`config.mk`:
```
export PLATFORM = ihp-sg13g2
export DESIGN_NAME = mbus_arb_flat
export DESIGN_NICKNAME = d
export VERILOG_FILES = /design/src/rtl/mbus_arb_pkg.sv /design/src/rtl/mbus_arb_if.sv /design/src/rtl/mbus_arb_rr2.sv /design/src/rtl/mbus_arb.sv /design/src/flat_wrapper.sv
export SDC_FILE = /design/constraint.sdc
export NUM_CORES = 1
export LEC_CHECK = 0
export ABC_AREA = 1
export BUFFER_PORTS_ARGS = -buffer_cell sg13g2_buf_4
export CORE_MARGIN = 20
export CORE_UTILIZATION = 39
export CTS_CLUSTER_DIAMETER = 30
export CTS_CLUSTER_SIZE = 5
export DETAILED_ROUTE_END_ITERATION = 8
export MAX_ROUTING_LAYER = Metal4
export PLACE_DENSITY = 0.77
export SETUP_SLACK_MARGIN = 0.4
export SKIP_CTS_REPAIR_TIMING = 1
export SYNTH_ARGS = -nofsm -noshare
export SYNTH_HDL_FRONTEND = slang
export SYNTH_SLANG_ARGS = --single-unit
```
`constraint.sdc`:
```
create_clock -name clk -period 1.2 [get_ports clk]
set_input_delay 0.24 -clock clk [delete_from_list [all_inputs] [get_ports clk]]
set_output_delay 0.24 -clock clk [all_outputs]
set_load 0.05 [all_outputs]
```
`src/rtl/mbus_arb_pkg.sv`:
```
// Shared definitions for the two-master memory bus arbiter.
package mbus_arb_pkg;

    // Sequencer states; the encoding is visible on arb_stat for debug.
    typedef enum logic [1:0] {
        ARB_IDLE = 2'd0,
        ARB_ACC  = 2'd1,
        ARB_ACK  = 2'd2
    } arb_state_e;

    // Master indices.
    localparam logic M_CPU = 1'b0;
    localparam logic M_AUX = 1'b1;

    // Width of the ACC wait counter; covers a timeout of up to 255 cycles.
    localparam int CNT_W = 8;

    // Round-robin choice between two requesters. A lone requester always
    // wins; on a tie the master that was not granted last goes next.
    function automatic logic rr_pick(input logic [1:0] req, input logic last);
        logic g;
        case (req)
            2'b01:   g = M_CPU;
            2'b10:   g = M_AUX;
            default: g = ~last;
        endcase
        return g;
    endfunction

endpackage

```
`src/rtl/mbus_arb_if.sv`:
```
// Bus interfaces: one requester port per master and the shared slave bus.

// Requester side: the master holds req with a stable address, data and
// write flag until it sees ack.
interface mbus_m_if #(
    parameter int WIDTH     = 32,
    parameter int ADDR_SIZE = 32
);
    logic                 req;
    logic [ADDR_SIZE-1:0] aout;
    logic [WIDTH-1:0]     dout;
    logic                 wen;
    logic [WIDTH-1:0]     din;
    logic                 ack;

    // Seen from the requesting master.
    modport master (output req, aout, dout, wen, input din, ack);
    // Seen from the arbiter.
    modport slave  (input req, aout, dout, wen, output din, ack);
endinterface

// Slave bus: address, write data and write enable out, read data and a
// ready strobe back.
interface mbus_s_if #(
    parameter int WIDTH     = 32,
    parameter int ADDR_SIZE = 32
);
    logic [ADDR_SIZE-1:0] aout;
    logic [WIDTH-1:0]     dout;
    logic                 wen;
    logic [WIDTH-1:0]     din;
    logic                 ready;

    // Seen from the arbiter, which drives the bus.
    modport master (output aout, dout, wen, input din, ready);
    // Seen from the memory.
    modport slave  (input aout, dout, wen, output din, ready);
endinterface

```
`src/rtl/mbus_arb_rr2.sv`:
```
// Two-way round-robin picker: combinational grant plus the register that
// remembers which master was granted most recently.
module arb_rr2
    import mbus_arb_pkg::*;
(
    input  logic       clk,
    input  logic       reset,
    input  logic [1:0] req_i,      // current requests
    input  logic       upd_i,      // a grant has completed this cycle
    input  logic       upd_idx_i,  // index of the master just served
    output logic       grant_o     // master to serve next
);

    logic last_q, last_d;

    // Record the completed grant so the other master wins the next tie.
    always_comb begin
        last_d = last_q;
        if (upd_i) last_d = upd_idx_i;
    end

    // Reset to the aux master so the CPU wins the first tie.
    always_ff @(posedge clk) begin
        if (reset) last_q <= M_AUX;
        else       last_q <= last_d;
    end

    assign grant_o = rr_pick(req_i, last_q);

endmodule

```
`src/rtl/mbus_arb.sv`:
```
// Two-master memory bus arbiter and sequencer with wait states and a
// slave timeout. IDLE picks a master, ACC holds its request on the bus
// until ready or timeout, ACK returns a one-cycle acknowledge.
module mbus_arb
    import mbus_arb_pkg::*;
#(
    parameter int WIDTH     = 32,
    parameter int ADDR_SIZE = 32,
    parameter int TMO       = 15    // 0 disables the timeout
) (
    input  logic        clk,
    input  logic        reset,
    mbus_m_if.slave     m0,         // CPU
    mbus_m_if.slave     m1,         // DMA / debug
    mbus_s_if.master    s,
    output logic        err,
    output logic [1:0]  arb_stat
);

    localparam bit             TMO_EN   = (TMO != 0);
    localparam logic [CNT_W-1:0] TMO_LAST = TMO_EN ? CNT_W'(TMO - 1) : '0;

    arb_state_e           state_q, state_d;
    logic                 sel_q, sel_d;
    logic [CNT_W-1:0]     cnt_q, cnt_d;
    logic [WIDTH-1:0]     din0_q, din0_d;
    logic [WIDTH-1:0]     din1_q, din1_d;
    logic                 err_q, err_d;

    logic [1:0]           req;
    logic                 rr_grant;
    logic                 rr_upd;
    logic [ADDR_SIZE-1:0] sel_aout;
    logic [WIDTH-1:0]     sel_dout;
    logic                 sel_wen;

    assign req = {m1.req, m0.req};

    arb_rr2 u_rr (
        .clk       (clk),
        .reset     (reset),
        .req_i     (req),
        .upd_i     (rr_upd),
        .upd_idx_i (sel_q),
        .grant_o   (rr_grant)
    );

    // Only the selected master's request reaches the bus.
    assign sel_aout = (sel_q == M_AUX) ? m1.aout : m0.aout;
    assign sel_dout = (sel_q == M_AUX) ? m1.dout : m0.dout;
    assign sel_wen  = (sel_q == M_AUX) ? m1.wen  : m0.wen;

    // Next-state logic: arbitration, wait counting, read capture, timeout.
    always_comb begin
        state_d = state_q;
        sel_d   = sel_q;
        cnt_d   = cnt_q;
        din0_d  = din0_q;
        din1_d  = din1_q;
        err_d   = 1'b0;
        rr_upd  = 1'b0;
        case (state_q)
            ARB_IDLE: begin
                cnt_d = '0;
                if (|req) begin
                    sel_d   = rr_grant;
                    state_d = ARB_ACC;
                end
            end
            ARB_ACC: begin
                // Saturate so a disabled timeout never wraps the counter.
                if (cnt_q != '1) cnt_d = cnt_q + CNT_W'(1);
                if (s.ready) begin
                    if (!sel_wen) begin
                        if (sel_q == M_AUX) din1_d = s.din;
                        else                din0_d = s.din;
                    end
                    cnt_d   = '0;
                    rr_upd  = 1'b1;
                    state_d = ARB_ACK;
                end else if (TMO_EN && (cnt_q == TMO_LAST)) begin
                    // Abort: ack with err, leave read data untouched.
                    cnt_d   = '0;
                    err_d   = 1'b1;
                    rr_upd  = 1'b1;
                    state_d = ARB_ACK;
                end
            end
            ARB_ACK: begin
                state_d = ARB_IDLE;
            end
            default: begin
                state_d = ARB_IDLE;
            end
        endcase
    end

    // State and data registers; reset drops any transfer in flight.
    always_ff @(posedge clk) begin
        if (reset) begin
            state_q <= ARB_IDLE;
            sel_q   <= M_CPU;
            cnt_q   <= '0;
            din0_q  <= '0;
            din1_q  <= '0;
            err_q   <= 1'b0;
        end else begin
            state_q <= state_d;
            sel_q   <= sel_d;
            cnt_q   <= cnt_d;
            din0_q  <= din0_d;
            din1_q  <= din1_d;
            err_q   <= err_d;
        end
    end

    // Slave bus carries the selected request only during ACC, zero otherwise.
    always_comb begin
        s.aout = '0;
        s.dout = '0;
        s.wen  = 1'b0;
        if (state_q == ARB_ACC) begin
            s.aout = sel_aout;
            s.dout = sel_dout;
            s.wen  = sel_wen;
        end
    end

    assign m0.din   = din0_q;
    assign m1.din   = din1_q;
    assign m0.ack   = (state_q == ARB_ACK) && (sel_q == M_CPU);
    assign m1.ack   = (state_q == ARB_ACK) && (sel_q == M_AUX);
    assign err      = err_q;     // set only during an ACK that followed a timeout
    assign arb_stat = state_q;

endmodule

```
`src/flat_wrapper.sv`:
```
// flat-port wrapper written by rule: the top's interface ports become plain ports
module mbus_arb_flat import mbus_arb_pkg::*;
#(
    parameter int WIDTH     = 32,
    parameter int ADDR_SIZE = 32,
    parameter int TMO       = 15                             
)
  (clk, reset, err, arb_stat, m0_req, m0_aout, m0_dout, m0_wen, m0_din, m0_ack, m1_req, m1_aout, m1_dout, m1_wen, m1_din, m1_ack, s_aout, s_dout, s_wen, s_din, s_ready);
  mbus_m_if #(.WIDTH(WIDTH), .ADDR_SIZE(ADDR_SIZE)) m0_i ();
  mbus_m_if #(.WIDTH(WIDTH), .ADDR_SIZE(ADDR_SIZE)) m1_i ();
  mbus_s_if #(.WIDTH(WIDTH), .ADDR_SIZE(ADDR_SIZE)) s_i ();
  input  logic clk;
  input  logic reset;
  output logic err;
  output logic [1:0] arb_stat;
  input wire logic [$bits(m0_i.req)-1:0] m0_req;
  input wire logic [$bits(m0_i.aout)-1:0] m0_aout;
  input wire logic [$bits(m0_i.dout)-1:0] m0_dout;
  input wire logic [$bits(m0_i.wen)-1:0] m0_wen;
  output wire logic [$bits(m0_i.din)-1:0] m0_din;
  output wire logic [$bits(m0_i.ack)-1:0] m0_ack;
  input wire logic [$bits(m1_i.req)-1:0] m1_req;
  input wire logic [$bits(m1_i.aout)-1:0] m1_aout;
  input wire logic [$bits(m1_i.dout)-1:0] m1_dout;
  input wire logic [$bits(m1_i.wen)-1:0] m1_wen;
  output wire logic [$bits(m1_i.din)-1:0] m1_din;
  output wire logic [$bits(m1_i.ack)-1:0] m1_ack;
  output wire logic [$bits(s_i.aout)-1:0] s_aout;
  output wire logic [$bits(s_i.dout)-1:0] s_dout;
  output wire logic [$bits(s_i.wen)-1:0] s_wen;
  input wire logic [$bits(s_i.din)-1:0] s_din;
  input wire logic [$bits(s_i.ready)-1:0] s_ready;
  assign m0_i.req = m0_req;
  assign m0_i.aout = m0_aout;
  assign m0_i.dout = m0_dout;
  assign m0_i.wen = m0_wen;
  assign m0_din = m0_i.din;
  assign m0_ack = m0_i.ack;
  assign m1_i.req = m1_req;
  assign m1_i.aout = m1_aout;
  assign m1_i.dout = m1_dout;
  assign m1_i.wen = m1_wen;
  assign m1_din = m1_i.din;
  assign m1_ack = m1_i.ack;
  assign s_aout = s_i.aout;
  assign s_dout = s_i.dout;
  assign s_wen = s_i.wen;
  assign s_i.din = s_din;
  assign s_i.ready = s_ready;
  mbus_arb #(.WIDTH(WIDTH), .ADDR_SIZE(ADDR_SIZE), .TMO(TMO)) u_core (.clk(clk), .reset(reset), .m0(m0_i), .m1(m1_i), .s(s_i), .err(err), .arb_stat(arb_stat));
endmodule
```
-- Yosys cells after proc, flatten, opt, wreduce, memory -nomap -nowiden
Index checks and enable logic that the tools add are counted.
- input port bits: 167
- word-level logic and storage cells: 50
- output and inout port bits: 134
- register bits: 77
- $add $sub $neg: 1
- equal/unequal tests: 9
- bitwise gates (word level): 4
- multiplexer cells: 18
- reduce and logical (&&, ||, !) cells: 11
- operators with widths (cell ; number):
    $mux W32 ; 4
    $mux W8 ; 3
    $pmux W8 S2 ; 1
    $add A8 B1 Y8 const B ; 1
    $eq A8 B4 Y1 const B ; 1
    $ne A8 B8 Y1 const B ; 1
    $reduce_and A4 Y1 ; 2
    $mux W2 ; 3
    $reduce_and A2 Y1 ; 3
    $mux W1 ; 5
    $eq A2 B1 Y1 const B ; 2
    $eq A2 B2 Y1 const B ; 2
    $ne A4 B2 Y1 const B ; 1
    $not A1 Y1 ; 4
    $pmux W2 S2 ; 1
    $ne A3 B2 Y1 const B ; 1
    $reduce_or A3 Y1 ; 1
    $logic_and A1 B1 Y1 ; 2
    $logic_not A2 Y1 ; 1
    $ne A2 B1 Y1 const B ; 1
    $pmux W1 S2 ; 1
    $reduce_bool A2 Y1 ; 1
    $reduce_or A2 Y1 ; 1

-- Depth between registers and ports, before layout
Gate-level depths: netlist (run 1).
- word-level depth: 5
- mapped depth: 8
- gate-level depth less buffers: 8

-- Cells and area by module
From an unflattened synthesis (run 1), not the netlist that was laid out.
- cell total of the unflattened synthesis: 593
- area total of the unflattened synthesis: 7863.6 µm²
- by module, submodules not included (module ; area an instance (µm²) ; instances ; cells an instance):
    mbus_arb ; 7734.8 ; 1 ; 582
    arb_rr2 ; 128.8 ; 1 ; 11

-- Least setup slack after synthesis (run 1)
OpenSTA, ideal clock, no wires.
- path type: reg2out
- start: register u_core.state_q[0], in the netlist u_core.arb_stat[0]
- end: output s_wen
- arrival time: 1.350 ns
- setup slack: -0.390 ns
- path buffers: 3
- cell stages (with the launch flop): 7
- path through: dfrbpq_1 > nor2b_2 > buf_8 > buf_4 > buf_2 > inv_1 > nor3_1
- longest elaborated chain between the ends: 2
- RTL lines (what ; line ; source):
    start, declared ; mbus_arb.sv:23 ; arb_state_e state_q, state_d;
    start signal, assigned ; mbus_arb.sv:108 ; state_q <= state_d;
    $eq A2 B1 Y1 ; mbus_arb.sv:122 ; if (state_q == ARB_ACC) begin
    $mux W1 ; mbus_arb.sv:122 ;
    end, declared ; flat_wrapper.sv:30 ; output wire logic [$bits(s_i.wen)-1:0] s_wen;
Every way passes these cells.

-- Worst setup path after layout (run 1)
- start: register u_core.state_q[0], in the netlist u_core.arb_stat[0]
- end: output s_dout[13]
- longest elaborated chain between the ends: 2
- RTL lines (what ; line ; source):
    $eq A2 B1 Y1 ; mbus_arb.sv:122 ;
    $mux W32 ; mbus_arb.sv:122 ;
    end, declared ; flat_wrapper.sv:29 ; output wire logic [$bits(s_i.dout)-1:0] s_dout;
Every way passes these cells.

==> flow_metrics.tcl, run 1 <==
set metrics [dict create \
    stdcell_count 1109 \
    status "finished, violations left" \
    crit_required_ns 0.96 \
    clk_path_buf_depth 2 \
    drc 0 \
    worstSetupEndpoint "s_dout[13]" \
    start_util 0.3997 \
    io_pins 301 \
    violations "fanout limit, setup timing" \
    r2r-start "u_core.arb_stat[0]" \
    rsz0062_at_grt "yes" \
    hp-class "in2reg" \
    cp_num_cells 7 \
    rr_endpoint "u_core.m1.din[3]" \
    htree_levels 4 \
    timing.final.crit_share 1.173 \
    synth.cell_area_mm2 0.007943 \
    path_cells "nor2b_2 -> buf_8 -> buf_16 -> buf_2 -> o21ai_1 -> a21oi_2 -> buf_8" \
    cpMostUsedCell "buf_8" \
    drv_fanout 1 \
    synth_top_cells_by_area "dfrbpq_1 47%, a21oi_1 16%, o21ai_1 15%" \
    netlist.area_leader.share 0.4749 \
    dieArea_mm2 0.03338 \
    grt_antenna_before_repair 0 \
    overflow 0 \
    ys.warnings.count 1 \
    hold_ws_ns 0.08708 \
    layout_min_cycle_time_ns 1.407 \
    core_mm2 0.01987 \
    timing.fmax_mhz 710.5 \
    pre_cts_ws_ns 0.03159 \
    clock_sinks 77 \
    tap_cells 0 \
    cpPeakStageDelay_ns 0.18 \
    ys_ff_latch 77 \
    worst_slew_pin_slew_ns 0.1956 \
    vias 6220 \
    crit_arrival_ns 1.17 \
    clk_latency_ns 0.29 \
    finalNetCount 1264 \
    via_per_inst 5.609 \
    power.total_mw 8.713 \
    finClkSkew_ns 0.005328 \
    syn_area_per_cell_um2 13.51 \
    stdcell_area_mm2 0.01694 \
    tns_ns -9.948 \
    vdd_drop_max_uv 8087 \
    reg2reg_slack_ns -0.15 \
    final_util 0.8523 \
    cp-end-kind "output port" \
    placed_cells 1009 \
    path_clk_slew_ns 0.03 \
    synthToLayoutAreaGrowth_pct 113.2 \
    cp_slowest_cell "dfrbpq_2" \
    path_buf_inv 4 \
    fp.dieH_um 182.7 \
    seq_area_frac_synth 0.4749 \
    ff2ff_path_depth 10 \
    dr.pass1.iters 4 \
    wl_mm 37.31 \
    die_w_um 182.7 \
    crit_path_max_fanout 7 \
    setup_slack_ns -0.2074 \
    synth_cells 588 \
    max-cap-violations 0 \
    grt_usage 0.1660 \
    grt_pass1_vias 5526 \
    ys_types 21 \
    crit_family "buffers and inverters" \
    power.density_mw_per_mm2 514.5 \
    use_metal2 0.2980 \
    leakagePower_nw 431.9 \
    dp_hpwl_mm 26.01 \
    grt_start_max_net_pins 17 \
    synth_largest_area_cell "dfrbpq_1" \
    gp_congestion 0.9304 \
    use_metal4 0.003372 \
    drt_iter0_drc 455 \
    root_buffer "buf_8" \
    grt_most_used_layer "Metal2" \
    cts_tree "done" \
    port-buffer-count 300 \
    final-hold-violation-count 0 \
    wire_per_inst_um 33.64 \
    crit_start "u_core.arb_stat[0]" \
    setup_viol 84 \
    grtUsagemetal3 0.1896 \
    slew-limit-headroom 0.9220 \
    drive_gt1_frac 0.5005 \
    numCtsBuffers 17 \
    ant_nets 0 \
    rows 37 \
    grt_first_pass_wirelength_mm 43.68 \
    startpoint_type "flip-flop" \
    diodes 0 \
    place_area_mm2 0.01369 \
    slew_viol_final 0 \
    crit_type "reg2out" \
]
synthesized netlist by cell type:
master and instances:
nor2b_2 1, buf_8 2, tiehi 1, dfrbpq_1 77
nand4_1 2, buf_2 14, buf_1 19, o21ai_1 131
nand3_1 9, nand2_2 6, nand2_1 19, buf_4 10
nor3_2 1, xnor2_1 1, nor2_2 2, a21oi_1 140
nand2b_1 2, inv_1 137, nor2_1 5, nor3_1 6
inv_2 3
kinds of logic (layout without fill, tap and decap cells):
| family | Yosys count | count (layout) | share of synthesized area |
|---|---|---|---|
| AO/OA/AOI/OAI | 271 | 271 | 0.3095 |
| XOR/XNOR | 1 | 1 | 0.001827 |
| buffers and inverters | 185 | 630 | 0.1542 |
| flip-flops | 77 | 77 | 0.4749 |
| other | 1 | 77 | 0.0009137 |
| AND/OR/NAND/NOR | 53 | 53 | 0.05870 |
how the worst min path moves through the flow:
stage / start / end / depth (start not counted)
3_3_place_gp: u_core.m0.din[3] / u_core.m0.din[3] / 2
2_1_floorplan: u_core.cnt_q[4] / u_core.cnt_q[4] / 2
6_report: reset / u_core.sel_q / 2
3_5_place_dp: u_core.m1.din[26] / u_core.m1.din[26] / 2
5_1_grt: reset / u_core.sel_q / 2
4_1_cts: reset / u_core.sel_q / 2
state kept, by name (all words and copies together), names as in the netlist:
| signal | cells |
|---|---|
| u_core.arb_stat | 2 |
| u_core.cnt_q | 8 |
| u_core.err | 1 |
| u_core.m0.din | 32 |
| u_core.m1.din | 32 |
| u_core.sel_q | 1 |
| u_core.u_rr.last_q | 1 |
cells in the final DEF, fill, tap and decap left out, types with 7 or more instances in the layout:
cell type	n
a21oi_1	64
buf_16	22
tiehi	77
buf_2	24
nor3_2	7
a21oi_2	76
dfrbpq_2	68
buf_8	154
nand3_1	9
inv_1	137
buf_4	186
nand2_1	17
o21ai_1	131
nand2_2	8
dfrbpq_1	9
buf_1	101
final cells by class:
type | instances | area [um2]
tie | 77 | 558.8
multi-input combinational | 325 | 3407
clock inverter | 3 | 16.33
timing repair buffer | 459 | 7452
clock buffer | 28 | 829.2
fill | 621 | 2936
sequential | 77 | 3896
inverter | 140 | 776.6
power by group:
part,total [mW],switching (mW),internal (mW)
Clock,3.05,0.950,2.10
Combinational,2.03,1.04,0.991
Sequential,3.63,0.0420,3.59
Total,8.71,2.03,6.68
routing by layer:
metal,vias up,routed length [um]
Metal5,-,0
Metal4,0,2375
Metal3,306,15030
Metal2,2994,19900
Metal1,2920,-
Note: power is estimated with default switching activity, not from simulation.
==> inputs of run 2 (changes only) <==
- clock period: 1.2 -> 1.6 ns (I/O delays scaled with it)
==> flow_metrics.tcl, run 2 (synthesized netlist as in run 1, its figures left out) <==
set metrics [dict create \
    power.density_mw_per_mm2 402.3 \
    crit_arrival_ns 1.21 \
    path_cells "nor2b_2 -> buf_8 -> buf_16 -> buf_8 -> o21ai_1 -> a21oi_2 -> buf_8" \
    final_common_cell "buf_4" \
    timing.final.crit_share 0.9552 \
    diodes 0 \
    tap_cells 0 \
    rows 37 \
    via_per_inst 5.375 \
    hp-class "in2reg" \
    finClkSkew_ns 0.007684 \
    dieArea_mm2 0.03338 \
    grt_pass1_vias 5505 \
    cp_slowest_cell "dfrbpq_2" \
    drv_fanout 1 \
    stdcell_count 1065 \
    dp_hpwl_mm 25.25 \
    startpoint_type "flip-flop" \
    grt_usage 0.1623 \
    die_w_um 182.7 \
    fillers 722 \
    min_path_cells 2 \
    gp_congestion 0.9189 \
    io_pins 301 \
    drive_gt1_frac 0.4441 \
    hold_ws_ns 0.1943 \
    pre_cts_ws_ns 0.2035 \
    final_cell_mix "244 x buf_4, 139 x inv_1, 131 x o21ai_1" \
    crit_required_ns 1.28 \
    layout_min_cycle_time_ns 1.528 \
    grt_first_pass_wirelength_mm 42.57 \
    start_util 0.3997 \
    top_layer "Metal4" \
    ant_nets 0 \
    drc 0 \
    power.total_mw 6.456 \
    grt_start_max_net_pins 17 \
    finalNetCount 1219 \
    path_clk_slew_ns 0.03 \
    status "finished, violations left" \
    wl_metal3_mm 15.48 \
    timing.fmax_mhz 654.3 \
    final-hold-violation-count 0 \
    drt-metal2-wl_mm 16.22 \
    slew_viol_final 0 \
    clk_path_buf_depth 2 \
    cpMostUsedCell "buf_8" \
    wl_metal4_mm 1.380 \
    multi_input_area_mm2 0.003329 \
    numCtsBuffers 17 \
    wl_mm 33.09 \
    slew-limit-headroom 0.9043 \
    violations "fanout limit" \
    tns_ns 0 \
    core_mm2 0.01987 \
    overflow 0 \
    register_area_mm2 0.003776 \
    ff2ff_path_depth 11 \
    synthToLayoutAreaGrowth_pct 102.1 \
    root_buffer "buf_8" \
    crit_path_max_fanout 8 \
    vias 5724 \
    worst_slew_pin_slew_ns 0.2398 \
    wire_per_inst_um 31.07 \
    cpPeakStageDelay_ns 0.19 \
    setup_slack_ns 0.07175 \
    leakagePower_nw 452.3 \
    max-cap-violations 0 \
    rsz0062_at_grt "yes" \
    fp.dieH_um 182.7 \
    htree_levels 4 \
    vdd_drop_max_uv 4497 \
    setup_viol 0 \
    port-buffer-count 300 \
    cts_tree "done" \
    drt_iter0_drc 338 \
    clk_latency_ns 0.30 \
    grt_antenna_before_repair 0 \
    clock_sinks 77 \
    dr.pass1.iters 4 \
    cp-end-kind "output port" \
    placed_cells 1008 \
    crit_type "reg2out" \
]
==> run 2: cell count changes in the layout (fill, tap and decap cells not counted), moves of 5 or more <==
cell      before  now
dfrbpq_2      68    2
dfrbpq_1       9   75
buf_1        101   58
a21oi_1       64   73
buf_16        22   27
buf_8        154   94
buf_4        186  244
a21oi_2       76   67
==> run 2: critical path, delay by kind of cell (launching register included) <==
| kind | cells | cell delay (ns) |
|---|---|---|
| AO/OA/AOI/OAI | 2 | 0.22 |
| buffers and inverters | 4 | 0.40 |
| flip-flops | 1 | 0.19 |
| AND/OR/NAND/NOR | 1 | 0.11 |
==> run 2: routing by layer <==
layer / GRT usage / up-vias
Metal5: - / -
Metal4: 0.0006745 / 0
Metal3: 0.2029 / 237
Metal2: 0.2710 / 2647
Metal1: - / 2840
==> run 2: final timing paths <==
check / to / slack, ns / startpoint
setup / recovery: s_aout[1] / 0.07 / u_core.arb_stat[0]
hold / removal: u_core.arb_stat[1] / 0.19 / reset
setup reg to reg: u_core.m1.din[14] / 0.32 / u_core.sel_q
hold reg to reg: u_core.m1.din[26] / 0.29 / u_core.m1.din[26]
==> run 2: area by class of cell <==
class / count / share of cell area
Timing Repair Buffer: 414 / 0.4205
Sequential cell: 77 / 0.2352
Multi-Input combinational cell: 325 / 0.2074
Clock buffer: 29 / 0.05211
Inverter: 140 / 0.04884
Tie cell: 77 / 0.03482
Clock inverter: 3 / 0.001017
==> run 2: metrics by stage <==
step / area, um2 / util
6_report: 16050 / 0.8077
5_1_grt: 16050 / 0.8077
4_1_cts: 14300 / 0.7194
3_5_place_dp: 13440 / 0.6765
3_3_place_gp: 13430 / 0.6758
2_1_floorplan: 9003 / -
==> run 2: report_power, final <==
group          switching, mW  internal [mW]
clock network          0.661           1.58
logic                  0.767          0.746
registers             0.0230           2.67
==> inputs of run 3 (changes only) <==
- ABC_AREA: 1 -> unset
- PLACE_DENSITY: 0.77 -> 0.75
- SETUP_SLACK_MARGIN: 0.4 -> unset
==> flow_metrics.tcl, run 3 <==
set metrics [dict create \
    final_cell_mix "297 x buf_4, 204 x nand2_1, 77 x tiehi" \
    ys.warnings.count 1 \
    path_clk_slew_ns 0.03 \
    grt_antenna_before_repair 0 \
    tap_cells 0 \
    synth.cell_area_mm2 0.008678 \
    cpPeakStageDelay_ns 0.24 \
    hp-class "in2reg" \
    worst_slew_pin_slew_ns 0.2482 \
    fillers 1020 \
    placed_cells 995 \
    synth_cells 598 \
    synthMuxAreaShare 0.004181 \
    synth_simple_gate_area_share 0.2950 \
    synth_largest_area_cell "dfrbpq_1" \
    syn_area_per_cell_um2 14.51 \
    numCtsBuffers 17 \
    synth_top_cells_by_area "dfrbpq_1 43%, nand2_1 17%, a21oi_2 10%" \
    wl_mm 29.72 \
    ys_types 31 \
    drc 0 \
    start_util 0.4060 \
    synth_comb_area_leader "simple AND/OR/NAND/NOR gates" \
    seq_area_frac_synth 0.4347 \
    crit_start "u_core.sel_q" \
    finalNetCount 1183 \
    final-hold-violation-count 0 \
    ant_nets 0 \
    startpoint_type "flip-flop" \
    clock_sinks 77 \
    vdd_drop_max_uv 21060 \
    slew-limit-headroom 0.9010 \
    finClkSkew_ns 0.002466 \
    timing.fmax_mhz 644.4 \
    dieArea_mm2 0.03579 \
    worstSetupEndpoint "s_aout[9]" \
    root_buffer "buf_8" \
    max-cap-violations 0 \
    drv_fanout 1 \
    rsz0062_at_grt "yes" \
    final_common_cell "buf_4" \
    synthToLayoutAreaGrowth_pct 67.84 \
    die_w_um 189.2 \
    grt_first_pass_wirelength_mm 42.92 \
    crit_type "reg2out" \
    netlist.area_leader.share 0.4347 \
    path_cells "buf_2 -> buf_2 -> nand2_1 -> a21oi_1 -> buf_8" \
    port-buffer-count 300 \
    fp.dieH_um 189.2 \
    violations "fanout limit" \
    gp_congestion 0.8601 \
    power.density_mw_per_mm2 402.3 \
    wire_per_inst_um 29.22 \
    cp-end-kind "output port" \
    io_pins 301 \
    overflow 0 \
    vias 5315 \
    cp_slowest_cell "dfrbpq_2" \
    layout_min_cycle_time_ns 1.552 \
    stdcell_count 1017 \
    rr_endpoint "u_core.m0.din[30]" \
    grt_pass1_vias 5452 \
    slew_viol_final 0 \
    grt_usage 0.1509 \
    synth_compound_area_frac 0.1976 \
    crit_path_max_fanout 8 \
    synth_most_common_cell "nand2_1" \
    drive_gt1_frac 0.4690 \
    cts_tree "done" \
    crit_required_ns 1.28 \
    via_per_inst 5.226 \
    r2r-start "u_core.arb_stat[1]" \
    crit_arrival_ns 1.23 \
    diodes 0 \
    leakagePower_nw 563.6 \
    status "finished, violations left" \
    timing.final.crit_share 0.9698 \
    hold_ws_ns 0.1941 \
    clk_latency_ns 0.29 \
    core_mm2 0.02137 \
    ff2ff_path_depth 7 \
    synth_xor_area_frac 0.003345 \
    dr.pass1.iters 4 \
    htree_levels 4 \
    cpMostUsedCell "buf_2" \
    clk_path_buf_depth 2 \
    synthTopCellsByCount "204 x nand2_1, 80 x a21oi_1, 77 x dfrbpq_1" \
    grt_start_max_net_pins 17 \
    reg2reg_slack_ns 0.25 \
    dp_hpwl_mm 26.08 \
    ys_ff_latch 77 \
    rows 38 \
    ys.flop_type "dfrbpq_1" \
    drt_iter0_drc 288 \
    setup_viol 0 \
]
## run 3: cell count changes after synthesis, moves of 8 or more
| cell | change |
|---|---|
| nand2_1 | +185 |
| buf_4 | -8 |
| a21oi_2 | +60 |
| o21ai_1 | -125 |
| nand2_2 | +54 |
| a21oi_1 | -60 |
| inv_1 | -129 |
| buf_1 | +13 |
## run 3: cell type report
| cell class | instances | area [um2] | share of cell area |
|---|---|---|---|
| clock buffer | 17 | 749.3 | 0.05144 |
| clock inverter | 3 | 16.33 | 0.001121 |
| inverter | 9 | 50.80 | 0.003488 |
| multi-input combinational | 461 | 4362 | 0.2995 |
| sequential | 77 | 3774 | 0.2591 |
| tie | 77 | 558.8 | 0.03837 |
| timing repair buffer | 373 | 5055 | 0.3470 |
## run 3: report_power, final
group,switching (mW),internal (mW)
Combinational,0.613,0.455
Sequential,0.0173,2.65
Clock,0.626,1.50
## run 3: routing by layer
metal   up-vias  routed length, um  share of wire  global-route usage
Metal4        0                659          0.022            0.003481
Metal3      119              15340           0.52              0.1909
Metal2     2417              13730           0.46              0.2464
Metal1     2779                  -              -                   -
Metal5        -                  0              0                   -
## run 3: through the flow
stage                     total power [mW]  setup slack, ns    util  TNS [ns]  area [um2]
after floorplan                      3.198          0.04181       -         0        9230
after global routing                 6.027         -0.05275  0.6815  -0.08877       14570
after detailed placement             3.729           0.2246  0.6413         0       13710
after global placement               3.713           0.2501  0.6413         0       13710
final                                5.860          0.04827  0.6815         0       14570
after CTS                            5.868         -0.09414  0.6771   -0.7051       14470
## run 3: worst min path at each step
stage	startpoint	end	slack (ns)	depth (start not counted)
after floorplan	u_core.cnt_q[7]	u_core.cnt_q[7]	0.28	2
after global placement	u_core.cnt_q[7]	u_core.cnt_q[7]	0.29	2
after detailed placement	u_core.m1.din[6]	u_core.m1.din[6]	0.30	2
after CTS	s_din[10]	u_core.m0.din[10]	0.18	3
after global routing	s_din[13]	u_core.m0.din[13]	0.17	3
final	reset	u_core.sel_q	0.19	2
## run 3: critical path, delay by kind of cell (launching register included)
family / cells / cell delay [ns]
flip-flops: 1 / 0.24
AND/OR/NAND/NOR: 1 / 0.08
buffers and inverters: 3 / 0.43
AO/OA/AOI/OAI: 1 / 0.18
## run 3: kinds of logic after synthesis
group / after synthesis
AND/OR/NAND/NOR: 306
AO/OA/AOI/OAI: 151
flip-flops: 77
buffers and inverters: 59
XOR/XNOR: 2
multiplexers: 2
other: 1
